### src/rtl/multicast_bus_tx_if.sv
// Bundles the upstream word stream and the caster-side bus of multicast_bus_tx.
// master is the transmitter's view, slave is the view of the surrounding logic.
interface multicast_bus_tx_if #(
    parameter int DATA_WIDTH = 16,
    parameter int NUM_COL    = 4,
    parameter int TW         = (NUM_COL > 1) ? $clog2(NUM_COL) : 1
);
    logic                  in_valid;
    logic                  in_ready;
    logic [DATA_WIDTH-1:0] in_data;
    logic [TW-1:0]         in_tag;
    logic [DATA_WIDTH-1:0] bus_data;
    logic [TW-1:0]         bus_tag;
    logic [NUM_COL-1:0]    caster_en;
    logic [NUM_COL-1:0]    caster_ready;

    modport master (
        input  in_valid, in_data, in_tag, caster_ready,
        output in_ready, bus_data, bus_tag, caster_en
    );

    modport slave (
        output in_valid, in_data, in_tag, caster_ready,
        input  in_ready, bus_data, bus_tag, caster_en
    );
endinterface

### src/rtl/multicast_bus_tx.sv
// Multicast bus transmitter: input FIFO, tag-to-column match, per-column enables held until accepted.
// Optional drop counter enabled by defining MCAST_TX_DROP_CNT_EN.
module multicast_bus_tx #(
    parameter int DATA_WIDTH = 16,
    parameter int NUM_COL    = 4,
    parameter int FIFO_DEPTH = 4,
    parameter int TW         = (NUM_COL > 1) ? $clog2(NUM_COL) : 1
) (
    input  logic                  clk,
    input  logic                  rst,
    multicast_bus_tx_if.master    bus,
    input  logic [NUM_COL*TW-1:0] id_cfg,
    output logic                  busy,
    output logic [7:0]            drop_cnt
);
    localparam int AW = $clog2(FIFO_DEPTH);
    localparam logic [AW:0] PTR_ONE = 1;

    typedef enum logic {IDLE, SEND} state_t;

    // Small register FIFO; the head is read combinationally so its match resolves in the pop cycle.
    logic [DATA_WIDTH-1:0] data_mem [FIFO_DEPTH];
    logic [TW-1:0]         tag_mem  [FIFO_DEPTH];
    logic [AW:0]           wr_ptr_reg, rd_ptr_reg;
    logic                  fifo_empty, fifo_full, push, pop;
    logic [DATA_WIDTH-1:0] head_data;
    logic [TW-1:0]         head_tag;
    logic [NUM_COL-1:0]    match;

    state_t                state_reg, state_next;
    logic [NUM_COL-1:0]    pending_reg, pending_next;
    logic [DATA_WIDTH-1:0] bus_data_reg, bus_data_next;
    logic [TW-1:0]         bus_tag_reg, bus_tag_next;
    logic                  done;

    assign fifo_empty = (wr_ptr_reg == rd_ptr_reg);
    assign fifo_full  = (wr_ptr_reg[AW] != rd_ptr_reg[AW]) &&
                        (wr_ptr_reg[AW-1:0] == rd_ptr_reg[AW-1:0]);
    assign push       = bus.in_valid && !fifo_full;
    assign head_data  = data_mem[rd_ptr_reg[AW-1:0]];
    assign head_tag   = tag_mem[rd_ptr_reg[AW-1:0]];

    always_ff @(posedge clk or posedge rst) begin
        if (rst) begin
            wr_ptr_reg <= '0;
            rd_ptr_reg <= '0;
        end else begin
            if (push) wr_ptr_reg <= wr_ptr_reg + PTR_ONE;
            if (pop)  rd_ptr_reg <= rd_ptr_reg + PTR_ONE;
        end
    end

    always_ff @(posedge clk) begin
        if (push) begin
            data_mem[wr_ptr_reg[AW-1:0]] <= bus.in_data;
            tag_mem[wr_ptr_reg[AW-1:0]]  <= bus.in_tag;
        end
    end

    generate
        for (genvar gi = 0; gi < NUM_COL; gi++) begin : g_match
            assign match[gi] = (id_cfg[gi*TW +: TW] == head_tag);
        end
    endgenerate

    always_ff @(posedge clk or posedge rst) begin
        if (rst) begin
            state_reg    <= IDLE;
            pending_reg  <= '0;
            bus_data_reg <= '0;
            bus_tag_reg  <= '0;
        end else begin
            state_reg    <= state_next;
            pending_reg  <= pending_next;
            bus_data_reg <= bus_data_next;
            bus_tag_reg  <= bus_tag_next;
        end
    end

    // A column that is ready in the current cycle counts as accepted, so done looks through ready.
    assign done = ((pending_reg & ~bus.caster_ready) == '0);

    always_comb begin
        state_next    = state_reg;
        pending_next  = pending_reg;
        bus_data_next = bus_data_reg;
        bus_tag_next  = bus_tag_reg;
        pop           = 1'b0;
        case (state_reg)
            IDLE: begin
                if (!fifo_empty) begin
                    pop = 1'b1;
                    if (match != '0) begin
                        state_next    = SEND;
                        pending_next  = match;
                        bus_data_next = head_data;
                        bus_tag_next  = head_tag;
                    end
                end
            end
            SEND: begin
                pending_next = pending_reg & ~bus.caster_ready;
                if (done) begin
                    state_next = IDLE;
                    if (!fifo_empty) begin
                        pop = 1'b1;
                        if (match != '0) begin
                            state_next    = SEND;
                            pending_next  = match;
                            bus_data_next = head_data;
                            bus_tag_next  = head_tag;
                        end
                    end
                end
            end
            default: begin
                state_next   = IDLE;
                pending_next = '0;
            end
        endcase
    end

    assign bus.in_ready  = !fifo_full;
    assign bus.bus_data  = bus_data_reg;
    assign bus.bus_tag   = bus_tag_reg;
    assign bus.caster_en = pending_reg;
    assign busy          = !fifo_empty || (state_reg == SEND);

`ifdef MCAST_TX_DROP_CNT_EN
    logic       drop;
    logic [7:0] drop_cnt_reg;

    assign drop = pop && (match == '0);

    always_ff @(posedge clk or posedge rst) begin
        if (rst) begin
            drop_cnt_reg <= '0;
        end else if (drop && (drop_cnt_reg != 8'hFF)) begin
            drop_cnt_reg <= drop_cnt_reg + 8'd1;
        end
    end

    assign drop_cnt = drop_cnt_reg;
`else
    assign drop_cnt = '0;
`endif
endmodule

### src/flat_wrapper.sv
// flat-port wrapper written by rule: the top's interface ports become plain ports
module multicast_bus_tx_flat 
#(
    parameter int DATA_WIDTH = 16,
    parameter int NUM_COL    = 4,
    parameter int FIFO_DEPTH = 4,
    parameter int TW         = (NUM_COL > 1) ? $clog2(NUM_COL) : 1
)
  (clk, rst, id_cfg, busy, drop_cnt, bus_in_valid, bus_in_data, bus_in_tag, bus_caster_ready, bus_in_ready, bus_bus_data, bus_bus_tag, bus_caster_en);
  multicast_bus_tx_if #(.DATA_WIDTH(DATA_WIDTH), .NUM_COL(NUM_COL), .TW(TW)) bus_i ();
  input  logic clk;
  input  logic rst;
  input  logic [NUM_COL*TW-1:0] id_cfg;
  output logic busy;
  output logic [7:0] drop_cnt;
  input wire logic [$bits(bus_i.in_valid)-1:0] bus_in_valid;
  input wire logic [$bits(bus_i.in_data)-1:0] bus_in_data;
  input wire logic [$bits(bus_i.in_tag)-1:0] bus_in_tag;
  input wire logic [$bits(bus_i.caster_ready)-1:0] bus_caster_ready;
  output wire logic [$bits(bus_i.in_ready)-1:0] bus_in_ready;
  output wire logic [$bits(bus_i.bus_data)-1:0] bus_bus_data;
  output wire logic [$bits(bus_i.bus_tag)-1:0] bus_bus_tag;
  output wire logic [$bits(bus_i.caster_en)-1:0] bus_caster_en;
  assign bus_i.in_valid = bus_in_valid;
  assign bus_i.in_data = bus_in_data;
  assign bus_i.in_tag = bus_in_tag;
  assign bus_i.caster_ready = bus_caster_ready;
  assign bus_in_ready = bus_i.in_ready;
  assign bus_bus_data = bus_i.bus_data;
  assign bus_bus_tag = bus_i.bus_tag;
  assign bus_caster_en = bus_i.caster_en;
  multicast_bus_tx #(.DATA_WIDTH(DATA_WIDTH), .NUM_COL(NUM_COL), .FIFO_DEPTH(FIFO_DEPTH), .TW(TW)) u_core (.clk(clk), .rst(rst), .bus(bus_i), .id_cfg(id_cfg), .busy(busy), .drop_cnt(drop_cnt));
endmodule
### config.mk
export PLATFORM = ihp-sg13g2
export DESIGN_NAME = multicast_bus_tx_flat
export DESIGN_NICKNAME = d
export VERILOG_FILES = /design/src/rtl/multicast_bus_tx_if.sv /design/src/rtl/multicast_bus_tx.sv /design/src/flat_wrapper.sv
export SDC_FILE = /design/constraint.sdc
export NUM_CORES = 1
export LEC_CHECK = 0
export BUFFER_PORTS_ARGS = -buffer_cell sg13g2_buf_2
export CORE_MARGIN = 22
export CORE_UTILIZATION = 29
export CTS_CLUSTER_SIZE = 5
export DETAILED_ROUTE_END_ITERATION = 8
export GPL_ROUTABILITY_DRIVEN = 0
export PLACE_DENSITY = 0.51
export SYNTH_ARGS = -nofsm -noshare
export SYNTH_HDL_FRONTEND = slang
export SYNTH_SLANG_ARGS = --single-unit
### constraint.sdc
create_clock -name clk -period 2 [get_ports clk]
set_input_delay 0.2 -clock clk [delete_from_list [all_inputs] [get_ports clk]]
set_output_delay 0.2 -clock clk [all_outputs]
set_load 0.01 [all_outputs]
==> results.json, run 1 <==
{
  "crit_type": "register to register",
  "dieHeight_microns": 212,
  "ant_nets": 0,
  "area_delta_synth_final_pct": 22.2,
  "hold_viol": 0,
  "cts_buffer_depth": 2,
  "worst_setup_path_end_kind": "register",
  "htree_levels": 4,
  "synth.distinct_cells": 28,
  "hold_path_class": "input port to register",
  "power_mw": 9.43,
  "diodes": 0,
  "fin_cells": 459,
  "netlist_area_sq_um": 8210,
  "maxCapViolCount": 0,
  "skew_ps": 6.58,
  "nNetsFinal": 483,
  "ctsHoldBuffers": 0,
  "period_share": 0.868,
  "clkSinkCount": 101,
  "worstPathArrival_ps": 1910,
  "pin_count": 65,
  "start_util": 0.294,
  "fin_util": 0.359,
  "postRouteWirelength_microns": 14200,
  "rsz0062_at_grt": "false",
  "die_area_sq_um": 45000,
  "wl_per_cell_microns": 30.9,
  "ys_dominant_reg_cell": "dfrbpq_1",
  "drt-initial-drc-count": 96,
  "dp_cells": 431,
  "outcome": "finished with violations",
  "tightestPinTransition_ps": 443,
  "failed_checks": "fanout limit",
  "clockRootBuffer": "buf_8",
  "cts_buffers": 17,
  "min_period_ps": 1740,
  "num_vias": 2578,
  "antenna_found_initial": 0,
  "min_path_cells": 2,
  "cts_setup_buffers": 0,
  "critPathMaxFanout": 8,
  "final_max_slew_viol_count": 0,
  "taps": 0,
  "leakage_nw": 1190,
  "cts_resized": 0,
  "ys_warn_count": 1,
  "cts.clk_slew.worst_paths_ps": 30,
  "ir_drop_uv": 18600,
  "ys_ff_latch": 101,
  "whs_ps": 115,
  "ys_seq_area_frac": 0.603,
  "syn_area_per_cell_sq_um": 27.9,
  "r2r_cells": 6,
  "final.setup.tns_ps": 0,
  "core_area_sq_um": 27900,
  "slew_headroom": 0.823,
  "route.detailed.drc": 0,
  "drtPass1Iterations": 4,
  "numPortBuffers": 56,
  "cp.required_ps": 2180,
  "track_usage": 0.0442,
  "largest_reg_flops": 64,
  "cp-start-kind": "register",
  "p_per_area_nw_per_um2": 940,
  "grt_pass1_wl_microns": 21700,
  "grt_pass1_vias": 2997,
  "rows": 44,
  "fanout_violations": 1,
  "dp_hpwl_microns": 11100,
  "gr-total-overflow": 0,
  "detail_route.vias_per_cell": 5.62,
  "fillers": 1714,
  "final_layout_size_suffix_gt1_frac": 0.172,
  "setup_viol_count_final": 0,
  "fp.dieW_microns": 212,
  "fmax_mhz": 576,
  "netlist_instances": 294,
  "clock_latency_ps": 300,
  "grt_max_degree": 17,
  "cts_tree": "built"
}
-- routing by layer --
metal / share of wire / vias to the layer above / global-route usage / routed length, microns
Metal1: - / 1408 / - / -
Metal2: 0.54 / 1159 / 0.108 / 7640
Metal3: 0.46 / 11 / 0.0727 / 6500
Metal4: 0.0027 / 0 / 0 / 38
Metal5: 0 / - / 0 / 0
-- layout make-up --
cell class | count | area (sq um) | share of cell area
Timing Repair Buffer | 84 | 728 | 0.0725
Clock inverter | 11 | 59.9 | 0.00597
Inverter | 2 | 10.9 | 0.00109
Sequential cell | 101 | 4950 | 0.493
Multi-Input combinational cell | 164 | 2950 | 0.295
Clock buffer | 17 | 749 | 0.0747
Tie cell | 80 | 581 | 0.0579
-- Yosys cell counts, types with 2 or more instances --
library cell	number	area, sq um
a21oi_1	2	18.1
a22oi_1	6	65.1
and2_1	4	36.3
buf_1	12	87.1
buf_2	8	72.6
buf_4	2	29.0
buf_8	2	47.2
dfrbpq_1	101	4950
inv_1	2	10.9
mux2_1	90	1630
mux4_1	18	686
nand2_1	2	14.5
nand2b_1	5	45.4
nand3_1	2	18.1
nand4_1	2	21.8
nor2b_1	4	36.3
nor3_1	2	18.1
o21ai_1	4	36.3
xnor2_1	14	203
xor2_1	4	58.1
-- report_power, final --
group	total, mW	switching (mW)	internal (mW)
Clock	1.81	0.594	1.21
Sequential	4.62	0.381	4.24
Combinational	3.00	1.16	1.85
-- through the flow --
step | cell area, sq um | setup slack, ps
2_1_floorplan | 8770 | 580
3_5_place_dp | 9220 | 211
5_1_grt | 10000 | 61.9
6_report | 10000 | 265
3_3_place_gp | 9220 | 250
4_1_cts | 10000 | 207
-- cell families (layout without fill, tap and decap cells) --
kind of cell / after synthesis / count (layout) / share of synthesized area
other cells: 2 / 80 / 0.00177
compound gates: 14 / 14 / 0.0179
buf+inv: 27 / 114 / 0.0356
xor+xnor: 18 / 18 / 0.0318
simple gates: 24 / 24 / 0.0276
mux: 108 / 108 / 0.283
flops: 101 / 101 / 0.603
-- worst max-delay path: stages (launching register included) --
cell and delay, ps:
dfrbpq_1 250, mux4_1 350, xnor2_1 130, a22oi_1 120, a221oi_1 330, buf_2 250
mux2_1 180
-- cells in the final DEF (no fill, tap or decap), types with 4 or more instances in the layout --
master and n:
dfrbpq_1 101, mux2_1 90, tiehi 72, buf_2 61
buf_1 22, mux4_1 18, buf_16 16, xnor2_1 14
inv_1 13, tielo 8, a22oi_1 6, nand2b_1 5
nor2b_1 4, xor2_1 4, and2_1 4, o21ai_1 4
-- path summary, 6_finish.rpt --
path                            slack [ps]                  from                 endpoint
worst max-delay path                   260  u_core.rd_ptr_reg[0]  u_core.bus.bus_data[12]
min in group asynchronous              160                   rst   u_core.bus.bus_data[0]
worst max register to register         260  u_core.rd_ptr_reg[0]  u_core.bus.bus_data[12]
worst min register to register         310  u_core.rd_ptr_reg[2]     u_core.rd_ptr_reg[2]
worst min-delay path                   120       bus_in_data[13]   u_core.data_mem[2][13]
max in group asynchronous             1270                   rst  u_core.bus.bus_data[15]
Power figures use the tool's default switching activity.
==> run 2: changes to the inputs <==
PLACE_DENSITY = unset   (was 0.51)
==> run 2 against run 1 <==
Against the previous run:
- setup slack worse by 52 ps
- first-iteration DRC count down 9.4%
- sequential cell count is the same
- combinational power grew 4%
- sequential share of layout area is essentially flat
- hold slack gained 1.6 ps
- sequential power barely moved
- the flow still finishes with violations (fanout limit)
- highest routed layer unchanged
- power is 1.3% higher
- routed wire length is 0.90% higher
- cell area about the same
==> results.json, run 2 (same netlist as run 1, synthesis figures left out) <==
{
  "clockRootBuffer": "buf_8",
  "nNetsFinal": 480,
  "dp_cells": 428,
  "tightestPinTransition_ps": 460,
  "final_max_slew_viol_count": 0,
  "failed_checks": "fanout limit",
  "fillers": 1711,
  "final_layout_size_suffix_gt1_frac": 0.173,
  "crit_path_top_delay_cell": "a221oi_1",
  "taps": 0,
  "worstPathArrival_ps": 1960,
  "rows": 44,
  "ir_drop_uv": 9320,
  "clock_power_share": 0.189,
  "slew_headroom": 0.817,
  "die_area_sq_um": 45000,
  "track_usage": 0.0439,
  "htree_levels": 4,
  "final_common_cell": "dfrbpq_1",
  "route.detailed.drc": 0,
  "gr-total-overflow": 0,
  "numPortBuffers": 56,
  "critPathBufInv": 1,
  "cts.clk_slew.worst_paths_ps": 30,
  "fanout_violations": 1,
  "area_delta_synth_final_pct": 22.2,
  "start_util": 0.294,
  "postRouteWirelength_microns": 14300,
  "rsz0062_at_grt": "false",
  "dieHeight_microns": 212,
  "detail_route.vias_per_cell": 5.65,
  "clock_latency_ps": 300,
  "fin_cells": 456,
  "outcome": "finished with violations",
  "cp.required_ps": 2180,
  "seqPwrFrac": 0.485,
  "ctsHoldBuffers": 0,
  "p_per_area_nw_per_um2": 952,
  "wl_per_cell_microns": 31.4,
  "cp-start-kind": "register",
  "drt-initial-drc-count": 87,
  "maxCapViolCount": 0,
  "grt_max_degree": 17,
  "crit_type": "register to register",
  "cts_buffers": 17,
  "min_period_ps": 1790,
  "cpLargestDelayFamily": "compound AO/OA/AOI/OAI gates",
  "p_comb_frac": 0.326,
  "setup_viol_count_final": 0,
  "antenna_found_initial": 0,
  "slowest_delay_ps": 420,
  "power_switching_mw": 2.16,
  "largest_reg_flops": 64,
  "internal-power_mw": 7.40,
  "drtPass1Iterations": 4,
  "final_cell_mix": "dfrbpq_1, mux2_1, tiehi",
  "grt_pass1_vias": 2951,
  "wl_metal2_microns": 7570,
  "leakage_nw": 1190,
  "cts_resized": 0,
  "final.setup.tns_ps": 0,
  "critical_path.cell_chain": "mux4_1, xnor2_1, a22oi_1, a221oi_1, buf_8, mux2_1",
  "diodes": 0,
  "clkSinkCount": 101,
  "cts_buffer_depth": 2,
  "cts_tree": "built",
  "worst_setup_path_end_kind": "register",
  "pin_count": 65,
  "period_share": 0.894,
  "grt_pass1_wl_microns": 21600,
  "hold_path_class": "input port to register",
  "fp.dieW_microns": 212,
  "switching_share": 0.226,
  "core_area_sq_um": 27900,
  "fmax_mhz": 560,
  "cts_setup_buffers": 0,
  "hold_viol": 0,
  "num_vias": 2578,
  "skew_ps": 7.15,
  "ant_nets": 0,
  "dr_wl_metal3_microns": 6600,
  "critPathMaxFanout": 8,
  "dp_hpwl_microns": 11200,
  "wl_metal4_microns": 133
}
run 2: stage by stage:
step	util	power [mW]	hold slack [ps]	cell area (sq um)	setup slack [ps]
2_1_floorplan	-	7.12	286	8770	580
3_3_place_gp	0.330	7.78	303	9220	201
3_5_place_dp	0.330	7.84	308	9220	184
4_1_cts	0.359	9.68	98.7	10000	166
5_1_grt	0.359	10.0	97.5	10000	82.0
6_report	0.359	9.55	117	10000	213
run 2: worst paths after layout:
kind                                    startpoint                       to  slack, ps  cells after the start
setup / recovery              u_core.rd_ptr_reg[0]  u_core.bus.bus_data[15]        210                      6
hold / removal                      bus_in_data[4]    u_core.data_mem[2][4]        120                      2
setup reg to reg              u_core.rd_ptr_reg[0]  u_core.bus.bus_data[15]        210                      6
hold reg to reg            u_core.bus.bus_data[12]  u_core.bus.bus_data[12]        310                      1
max in group asynchronous                      rst     u_core.wr_ptr_reg[0]       1440                      3
min in group asynchronous                      rst     u_core.wr_ptr_reg[2]        230                      2
run 2: area by class of cell:
| cell class | count | area, sq um | share of cell area |
|---|---|---|---|
| Timing Repair Buffer | 81 | 729 | 0.0727 |
| Inverter | 2 | 10.9 | 0.00109 |
| Multi-Input combinational cell | 164 | 2950 | 0.294 |
| Clock buffer | 17 | 749 | 0.0747 |
| Clock inverter | 11 | 59.9 | 0.00597 |
| Sequential cell | 101 | 4950 | 0.493 |
| Tie cell | 80 | 581 | 0.0579 |
run 2: per-layer routing:
metal,track usage,vias up,part of all wire
Metal1,-,1396,-
Metal2,0.105,1158,0.53
Metal3,0.0738,24,0.46
Metal4,0,0,0.0093
Metal5,0,-,0
run 2: worst reg2reg max path, delay by kind of cell, from the launching register on:
| family | cells | stage delay (ps) |
|---|---|---|
| XOR/XNOR | 1 | 140 |
| flip-flops | 1 | 260 |
| multiplexers | 2 | 530 |
| buffers and inverters | 1 | 200 |
| AO/OA/AOI/OAI | 2 | 540 |
run 2: power by group through the flow:
stage                     Clock [mW]  Sequential (mW)  Combinational, mW
after floorplan                    0             4.55               2.57
after global placement             0             4.65               3.13
after detailed placement           0             4.68               3.16
after CTS                       1.85             4.66               3.17
after global routing            1.91             4.73               3.39
final                           1.81             4.63               3.11
==> run 3: changes to the inputs <==
ABC_AREA = 1   (was unset)
CTS_CLUSTER_SIZE = unset   (was 5)
==> run 3 against run 2 <==
Against the previous run:
- maximum frequency is 4.8% higher
- first-iteration DRC count is 34% higher
- utilization is 0.32 points lower
- sequential share of layout area is 1.9 points lower
- the flow still finishes with violations (fanout limit)
- synthesized cell count is 74% higher
==> results.json, run 3 <==
{
  "leakage_nw": 1230,
  "syn_area_per_cell_sq_um": 16.9,
  "cts_resized": 0,
  "ir_drop_uv": 23400,
  "power_switching_mw": 2.51,
  "setup_viol_count_final": 0,
  "netlist_area_sq_um": 8630,
  "pin_count": 65,
  "tightestPinTransition_ps": 297,
  "yosysTopAreaCell": "dfrbpq_1",
  "fin_ws_ps": 294,
  "gr-total-overflow": 0,
  "cts_setup_buffers": 0,
  "rows": 45,
  "clock_power_share": 0.207,
  "htree_levels": 4,
  "fp.dieW_microns": 217,
  "cp-start-kind": "register",
  "detail_route.vias_per_cell": 5.33,
  "yosys.area.top_type_share": 0.573,
  "crit_type": "register to register",
  "slew_headroom": 0.882,
  "cp.required_ps": 2160,
  "fanout_violations": 1,
  "seqPwrFrac": 0.502,
  "drt-initial-drc-count": 117,
  "period_share": 0.853,
  "synthTopCellsByArea": "dfrbpq_1, o21ai_1, nand2_1",
  "numPortBuffers": 56,
  "worst_setup_path_end_kind": "register",
  "grt_max_degree": 17,
  "cts.clk_slew.worst_paths_ps": 30,
  "ctsHoldBuffers": 0,
  "final_max_slew_viol_count": 0,
  "fmax_mhz": 586,
  "clock_latency_ps": 300,
  "diodes": 0,
  "outcome": "finished with violations",
  "core_area_sq_um": 29300,
  "final_cell_mix": "nand2_1, o21ai_1, dfrbpq_1",
  "antenna_found_initial": 0,
  "final.setup.tns_ps": 0,
  "hold_viol": 0,
  "ys_ff_latch": 101,
  "switching_share": 0.285,
  "clkSinkCount": 101,
  "multi_input_area_sq_um": 2890,
  "wl_per_cell_microns": 23.2,
  "cts_tree": "built",
  "synth.distinct_cells": 26,
  "yosysMostFrequentCell": "nand2_1",
  "start_util": 0.294,
  "drtPass1Iterations": 4,
  "final_layout_size_suffix_gt1_frac": 0.154,
  "dieHeight_microns": 217,
  "rsz0062_at_grt": "false",
  "ys_seq_area_frac": 0.573,
  "die_area_sq_um": 46900,
  "clockRootBuffer": "buf_8",
  "hold_path_class": "input port to register",
  "cts_buffer_depth": 2,
  "final_common_cell": "nand2_1",
  "min_period_ps": 1710,
  "track_usage": 0.0466,
  "p_per_area_nw_per_um2": 845,
  "cts_buffers": 17,
  "nNetsFinal": 707,
  "critPathMaxFanout": 8,
  "route.detailed.drc": 0,
  "worstPathArrival_ps": 1870,
  "num_vias": 3641,
  "synth_common_cells": "nand2_1, o21ai_1, dfrbpq_1",
  "internal-power_mw": 6.30,
  "grt_pass1_wl_microns": 24600,
  "p_comb_frac": 0.291,
  "failed_checks": "fanout limit",
  "grt_pass1_vias": 3805,
  "postRouteWirelength_microns": 15900,
  "fillers": 1911,
  "maxCapViolCount": 0,
  "area_delta_synth_final_pct": 20.9,
  "ys_warn_count": 1,
  "largest_reg_flops": 64,
  "ys_dominant_reg_cell": "dfrbpq_1",
  "skew_ps": 8.93,
  "netlist_instances": 512,
  "taps": 0,
  "dpl_worst_slack_ps": 299,
  "register_area_sq_um": 4950,
  "dp_hpwl_microns": 12500,
  "ant_nets": 0
}
[run 3: cell count changes after synthesis, sizes merged, moves of 12 or more]
cell	before	now
o21ai	4	112
nor2	0	14
a21oi	2	17
a221oi	1	16
mux2	90	0
nand2	2	123
mux4	18	0
inv	2	51
buf	25	37
[run 3: kinds of logic (layout without fill, tap and decap cells)]
| group | after synthesis | after routing | share of synthesized area |
|---|---|---|---|
| AO/OA/AOI/OAI | 145 | 145 | 0.163 |
| other | 2 | 80 | 0.00168 |
| buffers and inverters | 88 | 181 | 0.0896 |
| flip-flops | 101 | 101 | 0.573 |
| AND/OR/NAND/NOR | 164 | 164 | 0.153 |
| XOR/XNOR | 12 | 12 | 0.0202 |
[run 3: critical path, cell delays in order (launching register included)]
cell      delay [ps]
dfrbpq_1         240
buf_1            180
nand2_2           90
nor2b_1          100
nor2_2            80
nand2_2           70
xnor2_1          110
nor2_2            60
nor2_1            70
nand2_2           70
nand2_2          100
buf_8            110
buf_1            150
nand2_1           80
o21ai_1           50
[run 3: power groups by stage]
stage	sequential (mW)	combinational [mW]	clock, mW
final	4.42	2.56	1.83
after global routing	4.50	2.94	1.93
after CTS	4.43	2.60	1.85
after detailed placement	4.45	2.59	0
after global placement	4.45	2.55	0
after floorplan	4.36	2.10	0
[run 3: final cells by class]
| cell class | instances | share of cell area |
|---|---|---|
| inverters | 51 | 0.0280 |
| clock inverters | 11 | 0.00574 |
| flip-flops and latches | 101 | 0.474 |
| multi-input cells | 321 | 0.277 |
| repair buffers | 102 | 0.0868 |
| tie cells | 80 | 0.0557 |
| clock buffers | 17 | 0.0719 |
[run 3: path summary, 6_finish.rpt]
kind,slack [ps],end,cells past startpoint,startpoint
min in group asynchronous,170,u_core.bus.bus_tag[0],2,rst
max in group asynchronous,1270,u_core.bus.bus_data[1],4,rst
hold reg to reg,290,u_core.data_mem[0][6],2,u_core.data_mem[0][6]
setup reg to reg,290,u_core.bus.bus_data[5],14,u_core.rd_ptr_reg[1]
setup / recovery,290,u_core.bus.bus_data[5],14,u_core.rd_ptr_reg[1]
hold / removal,100,u_core.wr_ptr_reg[0],3,bus_in_valid
[run 3: stage by stage]
step                      cell area [sq um]  std cells  hold slack (ps)  power [mW]  utilization
after floorplan                        9200        590              264        6.47            -
after global placement                 9620        655              278        6.99        0.328
after CTS                             10400        683             78.7        8.88        0.356
after global routing                  10400        683             72.3        9.37        0.356
after detailed placement               9620        655              280        7.05        0.328
final                                 10400        683              101        8.81        0.356
[run 3: per-layer routing]
layer	vias up	global-route usage	routed length, microns	part of all wire
Metal2	1583	0.110	8160	0.51
Metal5	-	0	0	0
Metal3	51	0.0790	7400	0.47
Metal1	2007	-	-	-
Metal4	0	0.000375	311	0.020
